$ cat src/rtl/inst_encoder.sv
// Packs decoded RV32I fields into 32-bit instruction words and streams them into
// the imem write port at consecutive, wrapping addresses; illegal entries become NOP.
module inst_encoder #(
  parameter int ADDR_W = 10
) (
  input  logic                clock,
  input  logic                reset,
  input  logic                start,
  input  logic [ADDR_W-1:0]   base_addr,
  input  logic                in_valid,
  output logic                in_ready,
  input  logic                in_last,
  input  logic [6:0]          in_opcode,
  input  logic [4:0]          in_rd,
  input  logic [4:0]          in_rs1,
  input  logic [4:0]          in_rs2,
  input  logic [2:0]          in_funct3,
  input  logic [6:0]          in_funct7,
  input  logic signed [31:0]  in_imm,
  output logic                imem_we,
  output logic [ADDR_W-1:0]   imem_addr,
  output logic [31:0]         imem_wdata,
  output logic                busy,
  output logic                done,
  output logic                err,
  output logic [ADDR_W:0]     err_count
);

  localparam logic [6:0]  OP_IMM = 7'b0010011;
  localparam logic [6:0]  OP     = 7'b0110011;
  localparam logic [6:0]  LUI    = 7'b0110111;
  localparam logic [6:0]  AUIPC  = 7'b0010111;
  localparam logic [6:0]  JAL    = 7'b1101111;
  localparam logic [6:0]  JALR   = 7'b1100111;
  localparam logic [6:0]  BRANCH = 7'b1100011;
  localparam logic [6:0]  LOAD   = 7'b0000011;
  localparam logic [6:0]  STORE  = 7'b0100011;
  localparam logic [31:0] NOP    = 32'h0000_0013;

  typedef enum logic [1:0] {S_IDLE, S_LOAD, S_DRAIN, S_DONE} state_t;

  typedef struct packed {
    logic [6:0]         opcode;
    logic [4:0]         rd;
    logic [4:0]         rs1;
    logic [4:0]         rs2;
    logic [2:0]         funct3;
    logic [6:0]         funct7;
    logic signed [31:0] imm;
  } fields_t;

  // Returns {legal, word}; the word is meaningless when legal is 0.
  function automatic logic [32:0] encode(input fields_t f);
    logic        legal;
    logic [31:0] w;
    logic [31:0] i;
    i     = f.imm;
    legal = 1'b1;
    w     = NOP;
    case (f.opcode)
      OP_IMM, JALR, LOAD: begin
        legal = (i[31:11] == {21{i[11]}});
        w     = {i[11:0], f.rs1, f.funct3, f.rd, f.opcode};
      end
      OP: w = {f.funct7, f.rs2, f.rs1, f.funct3, f.rd, f.opcode};
      STORE: begin
        legal = (i[31:11] == {21{i[11]}});
        w     = {i[11:5], f.rs2, f.rs1, f.funct3, i[4:0], f.opcode};
      end
      BRANCH: begin
        legal = (i[31:12] == {20{i[12]}}) && !i[0];
        w     = {i[12], i[10:5], f.rs2, f.rs1, f.funct3, i[4:1], i[11], f.opcode};
      end
      LUI, AUIPC: begin
        legal = (i[11:0] == 12'd0);
        w     = {i[31:12], f.rd, f.opcode};
      end
      JAL: begin
        legal = (i[31:20] == {12{i[20]}}) && !i[0];
        w     = {i[20], i[10:1], i[11], i[19:12], f.rd, f.opcode};
      end
      default: legal = 1'b0;
    endcase
    return {legal, w};
  endfunction

  function automatic logic [ADDR_W:0] sat_inc(input logic [ADDR_W:0] v);
    return (&v) ? v : v + (ADDR_W+1)'(1);
  endfunction

  state_t              state_q, state_d;
  logic [ADDR_W-1:0]   wr_ptr_q, wr_ptr_d;
  logic                err_q, err_d;
  logic [ADDR_W:0]     err_count_q, err_count_d;
  fields_t             fields_p1_q, fields_p1_d;
  logic                vld_p1_q, vld_p1_d;
  logic [ADDR_W-1:0]   addr_p2_q, addr_p2_d;
  logic [31:0]         wdata_p2_q, wdata_p2_d;
  logic                vld_p2_q, vld_p2_d;
  fields_t             in_fields;
  logic [32:0]         enc;
  logic                hs;

  assign in_fields = {in_opcode, in_rd, in_rs1, in_rs2, in_funct3, in_funct7, in_imm};
  assign in_ready  = (state_q == S_LOAD);
  assign hs        = in_valid && in_ready;

  always_comb begin
    state_d     = state_q;
    wr_ptr_d    = wr_ptr_q;
    err_d       = err_q;
    err_count_d = err_count_q;
    fields_p1_d = hs ? in_fields : fields_p1_q;
    vld_p1_d    = hs;
    addr_p2_d   = addr_p2_q;
    wdata_p2_d  = wdata_p2_q;
    vld_p2_d    = vld_p1_q;
    enc         = encode(fields_p1_q);

    // S1 -> S2: encode, legality-check and claim the next address
    if (vld_p1_q) begin
      addr_p2_d  = wr_ptr_q;
      wr_ptr_d   = wr_ptr_q + ADDR_W'(1);
      wdata_p2_d = enc[32] ? enc[31:0] : NOP;
      if (!enc[32]) begin
        err_d       = 1'b1;
        err_count_d = sat_inc(err_count_q);
      end
    end

    case (state_q)
      S_IDLE: if (start) begin
        state_d     = S_LOAD;
        wr_ptr_d    = base_addr;
        err_d       = 1'b0;
        err_count_d = '0;
      end
      S_LOAD:  if (hs && in_last) state_d = S_DRAIN;
      S_DRAIN: if (!vld_p1_q && !vld_p2_q) state_d = S_DONE;
      S_DONE:  state_d = S_IDLE;
      default: state_d = S_IDLE;
    endcase
  end

  always_ff @(posedge clock) begin
    if (reset) begin
      state_q     <= S_IDLE;
      wr_ptr_q    <= '0;
      err_q       <= 1'b0;
      err_count_q <= '0;
      vld_p1_q    <= 1'b0;
      vld_p2_q    <= 1'b0;
      addr_p2_q   <= '0;
      wdata_p2_q  <= NOP;
    end else begin
      state_q     <= state_d;
      wr_ptr_q    <= wr_ptr_d;
      err_q       <= err_d;
      err_count_q <= err_count_d;
      vld_p1_q    <= vld_p1_d;
      vld_p2_q    <= vld_p2_d;
      addr_p2_q   <= addr_p2_d;
      wdata_p2_q  <= wdata_p2_d;
    end
  end

  // input -> S1: field capture only, qualified by vld_p1
  always_ff @(posedge clock) begin
    fields_p1_q <= fields_p1_d;
  end

  assign imem_we    = vld_p2_q;
  assign imem_addr  = addr_p2_q;
  assign imem_wdata = wdata_p2_q;
  assign busy       = (state_q == S_LOAD) || (state_q == S_DRAIN);
  assign done       = (state_q == S_DONE);
  assign err        = err_q;
  assign err_count  = err_count_q;

endmodule

$ cat config.mk
export PLATFORM = ihp-sg13g2
export DESIGN_NAME = inst_encoder
export DESIGN_NICKNAME = d
export VERILOG_FILES = /design/src/rtl/inst_encoder.sv
export SDC_FILE = /design/constraint.sdc
export NUM_CORES = 1
export LEC_CHECK = 0
export BUFFER_PORTS_ARGS = -buffer_cell sg13g2_buf_2
export CORE_MARGIN = 20
export CORE_UTILIZATION = 52
export DETAILED_ROUTE_END_ITERATION = 12
export HOLD_SLACK_MARGIN = 0.05
export PLACE_DENSITY = 0.89
export SYNTH_ARGS = -nofsm -noshare
export SYNTH_HDL_FRONTEND = slang
export SYNTH_SLANG_ARGS = --single-unit
$ cat constraint.sdc
create_clock -name clock -period 2.5 [get_ports clock]
set_input_delay 0.625 -clock clock [delete_from_list [all_inputs] [get_ports clock]]
set_output_delay 0.625 -clock clock [all_outputs]
set_load 0.01 [all_outputs]
---- Word-level counts from Yosys, hierarchy flattened ----
Index checks and enable logic that the tools add are counted.
operators by class
  add/subtract/negate cells ............... 2
  mux-type cells .......................... 19
  eq/ne operators ......................... 18
  reductions and logical operators ........ 16
operators by type and width
  kind                   number
  $pmux 32 s6            1
  $mux 11                5
  $mux 32                1
  $mux 10                3
  $eq 7x6->1 const B     3
  $eq 7x7->1 const B     3
  $eq 20x20->1           1
  $eq 19x19->1           1
  $eq 7x5->1 const B     2
  $logic_not 12->1       1
  $add 11x1->11 const B  1
  $eq 11x11->1           1
  $reduce_and 11->1      1
  $add 10x1->10 const B  1
  $pmux 2 s4             1
  $eq 7x2->1 const B     1
  $mux 2                 3
  $logic_and 1x1->1      5
  $pmux 1 s5             1
  $eq 2x2->1 const B     2
  $mux 1                 4
  $ne 2x2->1 const B     2
  $reduce_or 4->1        1
  $logic_not 1->1        3
  7 further kinds        7
word-level totals
  input bits .............................. 79
  register bits after elaboration ......... 132
  word-level logic and storage cells ...... 70

---- Logic depth before layout (Yosys ltp) ----
Gate-level depths: netlist of the first run.
  depth in word-level cells ............... 7
  mapped depth ............................ 11
  gate-level depth less buffers ........... 7

---- Worst setup path after synthesis of the first run ----
OpenSTA, ideal clock, no wires.
  kind .................................... in2reg
  start point ............................. input port in_valid
  end point ............................... register fields_p1_q[11] (netlist name)
  library setup time ...................... 122 ps
  path slack .............................. 1,117 ps
  arrival ................................. 1,261 ps
  buffers on the path ..................... 2
  stages .................................. 4
  path through ............................ nand2_1 buf_1 buf_1 mux2_1
on the way
  word-level cells in the longest chain between the ends .. 1
ends and longest elaborated chain
  item                    RTL line  RTL
  start: declaration      10        input logic in_valid,
  $logic_and 1x1->1       106       assign hs = in_valid && in_ready;
  end signal: assignment  169       fields_p1_q <= fields_p1_d;
  end: declaration        95        fields_t fields_p1_q, fields_p1_d;
No other way between the ends.
A chain may end at the register's enable or synchronous reset.

---- Final worst setup path of the first run ----
  start point ............................. register fields_p1_q[24] (netlist name)
  end point ............................... register wdata_p2_q[16] (netlist: imem_wdata[16])
on the way
  word-level cells in the longest chain between the ends .. 4
  elaborated cells on any way between the ends .. 7
  those cells by class .................... eq/ne (3); mux (2); reduce/logical (2)
ends and longest elaborated chain
  item                                          RTL line  RTL
  $eq 19x19->1 or $eq 11x11->1 (tied branches)  71, 79
  $logic_and 1x1->1, on equally long branches   71, 79
  $pmux 1 s5 *                                  60        case (f.opcode)
  $mux 32 *                                     124       wdata_p2_d = enc[32] ? enc[31:0] : NOP;
  end signal: assignment                        163       wdata_p2_q <= wdata_p2_d;
  end: declaration                              98        logic [31:0] wdata_p2_q, wdata_p2_d;
Every way passes the cells marked *; elsewhere a longest branch is shown, timed or not.

==> flow_summary.json, run 1 <==
{
  "status": "finished with violations",
  "violations": "max-fanout violations",
  "synthDominantCellAreaShare_pct": 56.7,
  "hold_buffers": 0,
  "synth-xor-area-share_pct": 1.29,
  "io_buffers": 134,
  "synth_area_leaders": "dfrbpq_1, mux2_1, o21ai_1, nand2_1, a21oi_1",
  "drv_fanout": 1,
  "die_h_um": 187,
  "synth_cell_type_count": 38,
  "num-nets-final": 961,
  "synth_compound_area_share_pct": 9.72,
  "num_rows": 38,
  "diodes": 0,
  "synth_comb_area_leader": "simple AND/OR/NAND/NOR gates",
  "grt_pass1_wl_um": 35100,
  "wl_metal3_um": 10000,
  "tapCellCount": 0,
  "antenna_found_initial": 0,
  "period_needed_ns": 1.82,
  "viasPerCell": 5.65,
  "area_growth_syn_to_layout_pct": 30.2,
  "dieArea_mm2": 0.0349,
  "syn_avg_cell_area_um2": 19.4,
  "clk_latency_ns": 0.37,
  "routedWlPerCell_um": 26.3,
  "vias": 4981,
  "tightest_slew_ns": 0.374,
  "grt_pass1_vias": 4991,
  "die_w_um": 187,
  "finalHoldViolCount": 0,
  "dpl_cell_area_mm2": 0.0131,
  "cts_resized": 0,
  "fmax_ghz": 0.548,
  "drv_cap": 0,
  "synth_area_mm2": 0.0112,
  "rsz0062_at_grt": "false",
  "tritoncts": "built",
  "min_period_over_period_pct": 73.0,
  "hpwl_um": 17600,
  "ys_warn_count": 1,
  "ys_ff_latch": 130,
  "drive_above_1_share_pct": 22.3,
  "nFillCells": 924,
  "drc_errors": 0,
  "yosys.area_share.simple_pct": 16.1,
  "firstDrtPassIters": 5,
  "routed_wl_um": 23200,
  "irDropWorstVdd_mv": 5.41,
  "hp-class": "flop to flop",
  "wl_metal4_um": 645,
  "final_util_pct": 69.5,
  "max_slew_margin_pct": 85.1,
  "metal2_length_um": 12500,
  "fin_worst_skew_ns": 0.00703,
  "drt_iter0_drc": 317,
  "cts-root-buf": "buf_8",
  "yosysTopAreaCell": "dfrbpq_1",
  "synth_flop_cell": "dfrbpq_1",
  "critPathArrivalTime_ns": 2.05,
  "gp_congestion": 0.542,
  "yosysSeqAreaShare_pct": 56.7,
  "grt.overflow.total": 0,
  "cts_buffer_depth": 3,
  "leakagePower_nw": 514,
  "grt_usage_pct": 9.04,
  "path_clk_slew_ns": 0.02,
  "setup_tns_ns": 0,
  "postRouteAntennaNets": 0,
  "critPathKind": "flop to flop",
  "numCtsBuffers": 49,
  "postLayoutCellArea_mm2": 0.0146,
  "initial_utilization_pct": 53.4,
  "crit_required_ns": 2.73,
  "muxShareOfSynthArea_pct": 10.7,
  "slew_viol_final": 0,
  "core_area_mm2": 0.0210,
  "postSynthCellCount": 580,
  "p_total_w": 0.00650,
  "cts_num_sinks": 130,
  "htree_levels": 5,
  "critPathMaxFanout": 8,
  "grt_max_degree": 17,
  "postCtsSetupBuffers": 0,
  "endpoint_kind": "flop",
  "p_per_area_mw_per_mm2": 444,
  "setup_violations": 0,
  "ios": 137,
  "crit_path_start_kind": "flop"
}
==> through the flow <==
| step | worst slack, ns | instances | hold WS, ns |
|---|---|---|---|
| after floorplan | 1.12 | 711 | 0.279 |
| after global placement | 0.815 | 831 | 0.271 |
| after detailed placement | 0.751 | 831 | 0.276 |
| after CTS | 0.698 | 882 | 0.282 |
| after global routing | 0.543 | 882 | 0.296 |
| final | 0.676 | 882 | 0.279 |
==> sequential cells by signal, summed over array words and instances, names as in the netlist <==
name	flops
imem_wdata	30
imem_addr	10
err_count	11
err	1
state_q	2
wr_ptr_q	10
fields_p1_q	64
imem_we	1
vld_p1_q	1
==> placed cells by master, fill, tap and decap left out, types with 2 or more instances in the layout <==
master and count:
a221oi_1 12, nor2_2 4, nand2b_1 13, xor2_1 5, o21ai_1 49, tiehi 132
mux2_1 66, inv_1 18, nor2_1 35, a21oi_1 30, nand4_1 13, nand3_1 15
dfrbpq_1 130, buf_1 30, nor2b_1 11, and4_1 3, nor4_1 5, or4_1 3
nand2_1 54, nor3_1 12, buf_16 16, nor3_2 2, a22oi_1 16, nand2_2 2
nand3b_1 3, and3_1 4, and2_1 13, or2_1 7, buf_8 33, xnor2_1 5
buf_2 135
==> layout make-up <==
class	instances	area [um^2]	share of cell area (%)
Timing Repair Buffer	165	1440	9.87
Inverter	17	94.3	0.645
Sequential cell	130	6370	43.6
Clock buffer	49	1500	10.3
Tie cell	132	958	6.55
Clock inverter	2	10.9	0.0745
Multi-Input combinational cell	387	4240	29.0
==> final timing paths <==
kind / from / end / slack [ns] / depth (start not counted)
setup / recovery: fields_p1_q[24] / imem_wdata[16] / 0.68 / 9
hold / removal: imem_wdata[17] / imem_wdata[17] / 0.28 / 2
setup reg to reg: fields_p1_q[24] / imem_wdata[16] / 0.68 / 9
hold reg to reg: imem_wdata[17] / imem_wdata[17] / 0.28 / 2
==> cell usage after synthesis, types with 5 or more instances <==
| cell | number |
|---|---|
| or2_1 | 7 |
| xor2_1 | 5 |
| nor4_1 | 5 |
| a22oi_1 | 16 |
| xnor2_1 | 5 |
| nor3_1 | 12 |
| and2_1 | 13 |
| dfrbpq_1 | 130 |
| buf_1 | 26 |
| buf_2 | 8 |
| buf_8 | 7 |
| nand3_1 | 15 |
| nand2b_1 | 13 |
| mux2_1 | 66 |
| nor2b_1 | 11 |
| inv_1 | 16 |
| o21ai_1 | 49 |
| nand4_1 | 13 |
| nand2_1 | 54 |
| a221oi_1 | 12 |
| nor2_1 | 35 |
| a21oi_1 | 30 |
==> metal layers <==
layer / vias to the layer above / part of all wire [%] / global-route usage, %
Metal1: 2609 / - / -
Metal2: 2232 / 54 / 23.0
Metal3: 140 / 43 / 14.1
Metal4: 0 / 2.8 / 0.0650
Metal5: - / 0 / 0
==> where the power goes <==
group          switching, W  internal, W  total, W
sequential         0.000183      0.00318   0.00336
clock              0.000775      0.00190   0.00267
combinational      0.000210     0.000254  0.000464
total               0.00117      0.00533   0.00650
==> cells by family (layout without fill, tap and decap cells) <==
kind of cell | count (synthesis) | count (layout)
xor gates and xnor gates | 10 | 10
buffers and inverters | 62 | 233
muxes | 66 | 66
DFF | 130 | 130
and+or+nand+nor | 202 | 202
other | 1 | 132
AOI/OAI and AO/OA | 109 | 109
==> worst max-delay path, cell delays in order (launching register included) <==
cell,delay [ns]
dfrbpq_1,0.22
nand4_1,0.15
nor3_1,0.24
mux2_1,0.16
nand4_1,0.14
nand3_1,0.11
nand2_2,0.15
buf_1,0.19
buf_1,0.21
o21ai_1,0.13
Power figures use the tool's default switching activity.
==> run 2: changes to the inputs <==
- clock period: 2.5 -> 1.8 ns (I/O delays scaled with it)
==> run 2 against run 1 <==
Net effect: the run still ends with max-fanout violations unresolved; fmax up 14%; die area unchanged; highest routed layer is now Metal5; hold slack worse by 0.019 ns; non-clock buffer count up 7; sequential power up 39%; first-iteration DRC count down 12%; clock power up 38%; final cell count up 0.79%.
==> flow_summary.json, run 2 (synthesized netlist as in run 1, its figures left out) <==
{
  "drv_cap": 0,
  "area_growth_syn_to_layout_pct": 31.2,
  "path_clk_slew_ns": 0.03,
  "layout_common_cells": "buf_2, tiehi, dfrbpq_1",
  "irDropWorstVdd_mv": 10.7,
  "numCtsBuffers": 49,
  "grt_usage_pct": 9.22,
  "htree_levels": 5,
  "status": "finished with violations",
  "postRouteAntennaNets": 0,
  "tightest_slew_ns": 0.359,
  "clk_latency_ns": 0.38,
  "hp-class": "input port to flop",
  "io_buffers": 134,
  "fin_worst_skew_ns": 0.0327,
  "placed_cells": 838,
  "hold_path_startpoint": "in_funct7[2]",
  "setup_violations": 0,
  "firstDrtPassIters": 5,
  "rsz0062_at_grt": "false",
  "finalHoldViolCount": 0,
  "viasPerCell": 5.68,
  "endpoint_kind": "flop",
  "critPathArrivalTime_ns": 1.81,
  "drt_iter0_drc": 279,
  "grt_max_degree": 17,
  "routedWlPerCell_um": 26.9,
  "violations": "max-fanout violations",
  "reg2reg_from": "fields_p1_q[59]",
  "ios": 137,
  "tritoncts": "built",
  "cts-root-buf": "buf_8",
  "tapCellCount": 0,
  "num-nets-final": 968,
  "critPathKind": "flop to flop",
  "critPathMaxFanout": 8,
  "initial_utilization_pct": 53.4,
  "grt.overflow.total": 0,
  "drive_above_1_share_pct": 23.3,
  "layoutNonFillerInstCount": 889,
  "cts_buffer_depth": 3,
  "diodes": 0,
  "slew_viol_final": 0,
  "crit_path_start_kind": "flop",
  "crit_required_ns": 2.01,
  "largest-register": "fields_p1_q",
  "dieArea_mm2": 0.0349,
  "nFillCells": 912,
  "crit_start": "fields_p1_q[59]",
  "die_w_um": 187,
  "leakagePower_nw": 510,
  "cts_num_sinks": 130,
  "min_period_over_period_pct": 89.2,
  "die_h_um": 187,
  "core_area_mm2": 0.0210,
  "final_common_cell": "buf_2",
  "routed_wl_um": 24000,
  "final_util_pct": 70.1,
  "worst_hold_slack_ns": 0.261,
  "grt_pass1_vias": 5160,
  "max_slew_margin_pct": 85.7,
  "drv_fanout": 1,
  "postCtsSetupBuffers": 0,
  "setup_tns_ns": 0,
  "vias": 5048,
  "drc_errors": 0,
  "period_needed_ns": 1.61,
  "hpwl_um": 17900,
  "largest_reg_flops": 64,
  "grt_pass1_wl_um": 36100,
  "p_per_area_mw_per_mm2": 612,
  "fmax_ghz": 0.623,
  "gp_congestion": 0.554,
  "num_rows": 38,
  "antenna_found_initial": 0
}
-- run 2: stage by stage --
stage / instance area (um^2) / total power [W] / worst slack (ns)
2_1_floorplan: 12200 / 0.00515 / 0.521
3_3_place_gp: 13200 / 0.00529 / 0.255
3_5_place_dp: 13200 / 0.00533 / 0.217
4_1_cts: 14700 / 0.00903 / 0.177
5_1_grt: 14700 / 0.00930 / 0.0304
6_report: 14700 / 0.00902 / 0.195
-- run 2: report_power, final --
part | internal, W | total [W] | switching (W)
clock network | 0.00263 | 0.00369 | 0.00106
logic | 0.000361 | 0.000657 | 0.000296
registers | 0.00442 | 0.00467 | 0.000257
-- run 2: final cells by class --
| class | instances | area, um^2 | share of cell area (%) |
|---|---|---|---|
| clock buffers | 49 | 1500 | 10.2 |
| clock inverters | 2 | 10.9 | 0.0739 |
| inverters | 17 | 94.3 | 0.640 |
| multi-input cells | 387 | 4260 | 28.9 |
| flip-flops and latches | 130 | 6370 | 43.2 |
| tie cells | 132 | 958 | 6.50 |
| repair buffers | 172 | 1540 | 10.4 |
-- run 2: worst paths after layout --
check | endpoint | slack, ns | depth (start not counted)
min reg2reg | imem_wdata[18] | 0.28 | 2
max reg2reg | imem_wdata[9] | 0.19 | 8
max | imem_wdata[9] | 0.19 | 8
min | fields_p1_q[34] | 0.26 | 2
-- run 2: critical path, cell delays in order (launching register included) --
cell and delay (ns):
dfrbpq_1 0.29, and2_1 0.18, nand4_1 0.29, nor2_2 0.12, a21oi_2 0.09, nand3_1 0.07, nand2_2 0.12, buf_2 0.17
o21ai_1 0.14
-- run 2: timing repair --
item | in CTS | in global routing
endpoints found under the setup margin | 0 | 6
resized for setup | 0 | 3
hold buffers | 0 | 0
endpoints found under the hold margin | 0 | 0
-- run 2: layer usage --
layer	up-vias	wire, um	track usage, %
Metal4	2	988	0.325
Metal5	-	8	0
Metal1	2615	-	-
Metal3	159	10000	13.8
Metal2	2272	13000	23.9
==> run 3: changes to the inputs <==
--- a/config.mk
+++ b/config.mk
@@ -8,7 +8,9 @@
 export BUFFER_PORTS_ARGS = -buffer_cell sg13g2_buf_2
+export CELL_PAD_IN_SITES_DETAIL_PLACEMENT = 0
+export CELL_PAD_IN_SITES_GLOBAL_PLACEMENT = 1
 export CORE_MARGIN = 20
-export CORE_UTILIZATION = 52
+export CORE_UTILIZATION = 45
 export DETAILED_ROUTE_END_ITERATION = 12
 export HOLD_SLACK_MARGIN = 0.05
-export PLACE_DENSITY = 0.89
+export PLACE_DENSITY = 0.93
 export SYNTH_ARGS = -nofsm -noshare
--- a/constraint.sdc
+++ b/constraint.sdc
@@ -3,2 +3,2 @@
 set_output_delay 0.45 -clock clock [all_outputs]
-set_load 0.01 [all_outputs]
+set_load 0.005 [all_outputs]
==> run 3 against run 2 <==
Net effect: the run still ends with max-fanout violations unresolved; clock-buffer cell count unchanged; fmax shrank 1.2%; register-to-register slack worse by 0.02 ns; clock skew shrank 0.027 ns.
==> flow_summary.json, run 3 (synthesized netlist as in run 1, its figures left out) <==
{
  "vias": 4821,
  "critPathKind": "flop to flop",
  "htree_levels": 5,
  "fmax_ghz": 0.615,
  "routed_wl_um": 23000,
  "grt.overflow.total": 0,
  "die_h_um": 198,
  "postCtsSetupBuffers": 0,
  "layout_common_cells": "buf_2, tiehi, dfrbpq_1",
  "violations": "max-fanout violations",
  "slowest_stage": "nand4_1",
  "drive_above_1_share_pct": 22.9,
  "ios": 137,
  "core_area_mm2": 0.0244,
  "die_w_um": 198,
  "tapCellCount": 0,
  "slew_viol_final": 0,
  "grt_usage_pct": 7.89,
  "cts-root-buf": "buf_8",
  "finalHoldViolCount": 0,
  "routedWlPerCell_um": 25.6,
  "status": "finished with violations",
  "postRouteAntennaNets": 0,
  "metal2_length_um": 12300,
  "clkPwrFrac_pct": 41.1,
  "tritoncts": "built",
  "io_buffers": 134,
  "tightest_slew_ns": 0.375,
  "hpwl_um": 18000,
  "setup_violations": 0,
  "dieArea_mm2": 0.0392,
  "combPwrFrac_pct": 7.3,
  "firstDrtPassIters": 7,
  "area_growth_syn_to_layout_pct": 31.7,
  "multiInputGateArea_mm2": 0.00424,
  "cts_num_sinks": 130,
  "diodes": 0,
  "grt_pass1_wl_um": 34800,
  "numCtsBuffers": 49,
  "gp_congestion": 0.557,
  "path_clk_slew_ns": 0.02,
  "setup_tns_ns": 0,
  "max_slew_margin_pct": 85.0,
  "switchingPower_w": 0.00159,
  "min_period_over_period_pct": 90.3,
  "crit_required_ns": 2.03,
  "worstRegToRegCells": 8,
  "dpl_cell_area_mm2": 0.0133,
  "crit_path_start_kind": "flop",
  "clk_latency_ns": 0.37,
  "cp_cell_sequence": "inv_2, nand2_1, a21oi_1, a21oi_2, nand4_1, buf_1, or4_1, o21ai_1",
  "max_stage_delay_ns": 0.34,
  "grt_max_degree": 17,
  "postLayoutCellArea_mm2": 0.0148,
  "grt_pass1_vias": 5119,
  "final_common_cell": "buf_2",
  "critPathMaxFanout": 8,
  "swShare_pct": 17.7,
  "wl_metal4_um": 572,
  "cts_resized": 0,
  "endpoint_kind": "flop",
  "rsz0062_at_grt": "false",
  "num_rows": 41,
  "num-nets-final": 976,
  "internal-power_w": 0.00741,
  "largest_reg_flops": 64,
  "fin_worst_skew_ns": 0.00533,
  "hp-class": "input port to flop",
  "nFillCells": 1247,
  "drv_cap": 0,
  "wl_metal3_um": 10200,
  "irDropWorstVdd_mv": 8.19,
  "drv_fanout": 1,
  "leakagePower_nw": 702,
  "cts_buffer_depth": 3,
  "min_path_cells": 2,
  "worst_hold_slack_ns": 0.251,
  "hold_buffers": 0,
  "critPathArrivalTime_ns": 1.86,
  "seqCellArea_mm2": 0.00637,
  "largest-register": "fields_p1_q",
  "antenna_found_initial": 0,
  "drc_errors": 0,
  "period_needed_ns": 1.63,
  "viasPerCell": 5.37,
  "initial_utilization_pct": 46.0,
  "p_seq_share_pct": 51.7,
  "p_per_area_mw_per_mm2": 610,
  "rrSetupSlack_ns": 0.17,
  "drt_iter0_drc": 227
}
[run 3: cell count changes in the layout (fill, tap and decap cells not counted)]
cell / before / now
buf_1: 29 / 37
buf_4: 3 / 7
buf_2: 139 / 136
buf_8: 34 / 33
nor3_1: 11 / 12
nor3_2: 3 / 2
nor4_1: 4 / 5
nor4_2: 2 / 1
[run 3: critical path: cells and delay by family, from the launching register on]
family	cells	cell delay (ns)
compound gates	3	0.26
flops	1	0.26
simple gates	3	0.66
buf+inv	2	0.31
[run 3: worst paths after layout]
kind,start,to
setup / recovery,fields_p1_q[59],err_count[3]
hold / removal,reset,vld_p1_q
setup reg to reg,fields_p1_q[59],err_count[3]
hold reg to reg,imem_wdata[9],imem_wdata[9]
[run 3: routing by layer]
layer | share of wire, % | track usage (%)
Metal2 | 53 | 19.9
Metal3 | 44 | 12.4
Metal4 | 2.5 | 0.0910
Metal5 | 0 | 0
[run 3: final cells by class]
cell class              instances  area share (%)
inverters                      17           0.638
repair buffers                180            10.9
clock buffers                  49            10.2
flip-flops and latches        130            43.1
clock inverters                 2          0.0736
multi-input cells             387            28.7
tie cells                     132            6.48
[run 3: power by group through the flow]
| stage | registers (W) | logic [W] | clock network, W |
|---|---|---|---|
| finish | 0.00465 | 0.000655 | 0.00370 |
| floorplan | 0.00457 | 0.000573 | 0 |
| global placement | 0.00467 | 0.000642 | 0 |
| CTS | 0.00466 | 0.000655 | 0.00374 |
| global route | 0.00469 | 0.000726 | 0.00389 |
| detailed placement | 0.00468 | 0.000649 | 0 |
[run 3: per-stage QoR]
step           instances  power [W]  util (%)  worst slack, ns
2_1_floorplan        711    0.00514         -            0.521
3_3_place_gp         846    0.00531      54.4            0.214
3_5_place_dp         846    0.00533      54.4            0.178
4_1_cts              897    0.00905      60.6            0.161
5_1_grt              897    0.00930      60.6           0.0224
6_report             897    0.00901      60.6            0.175
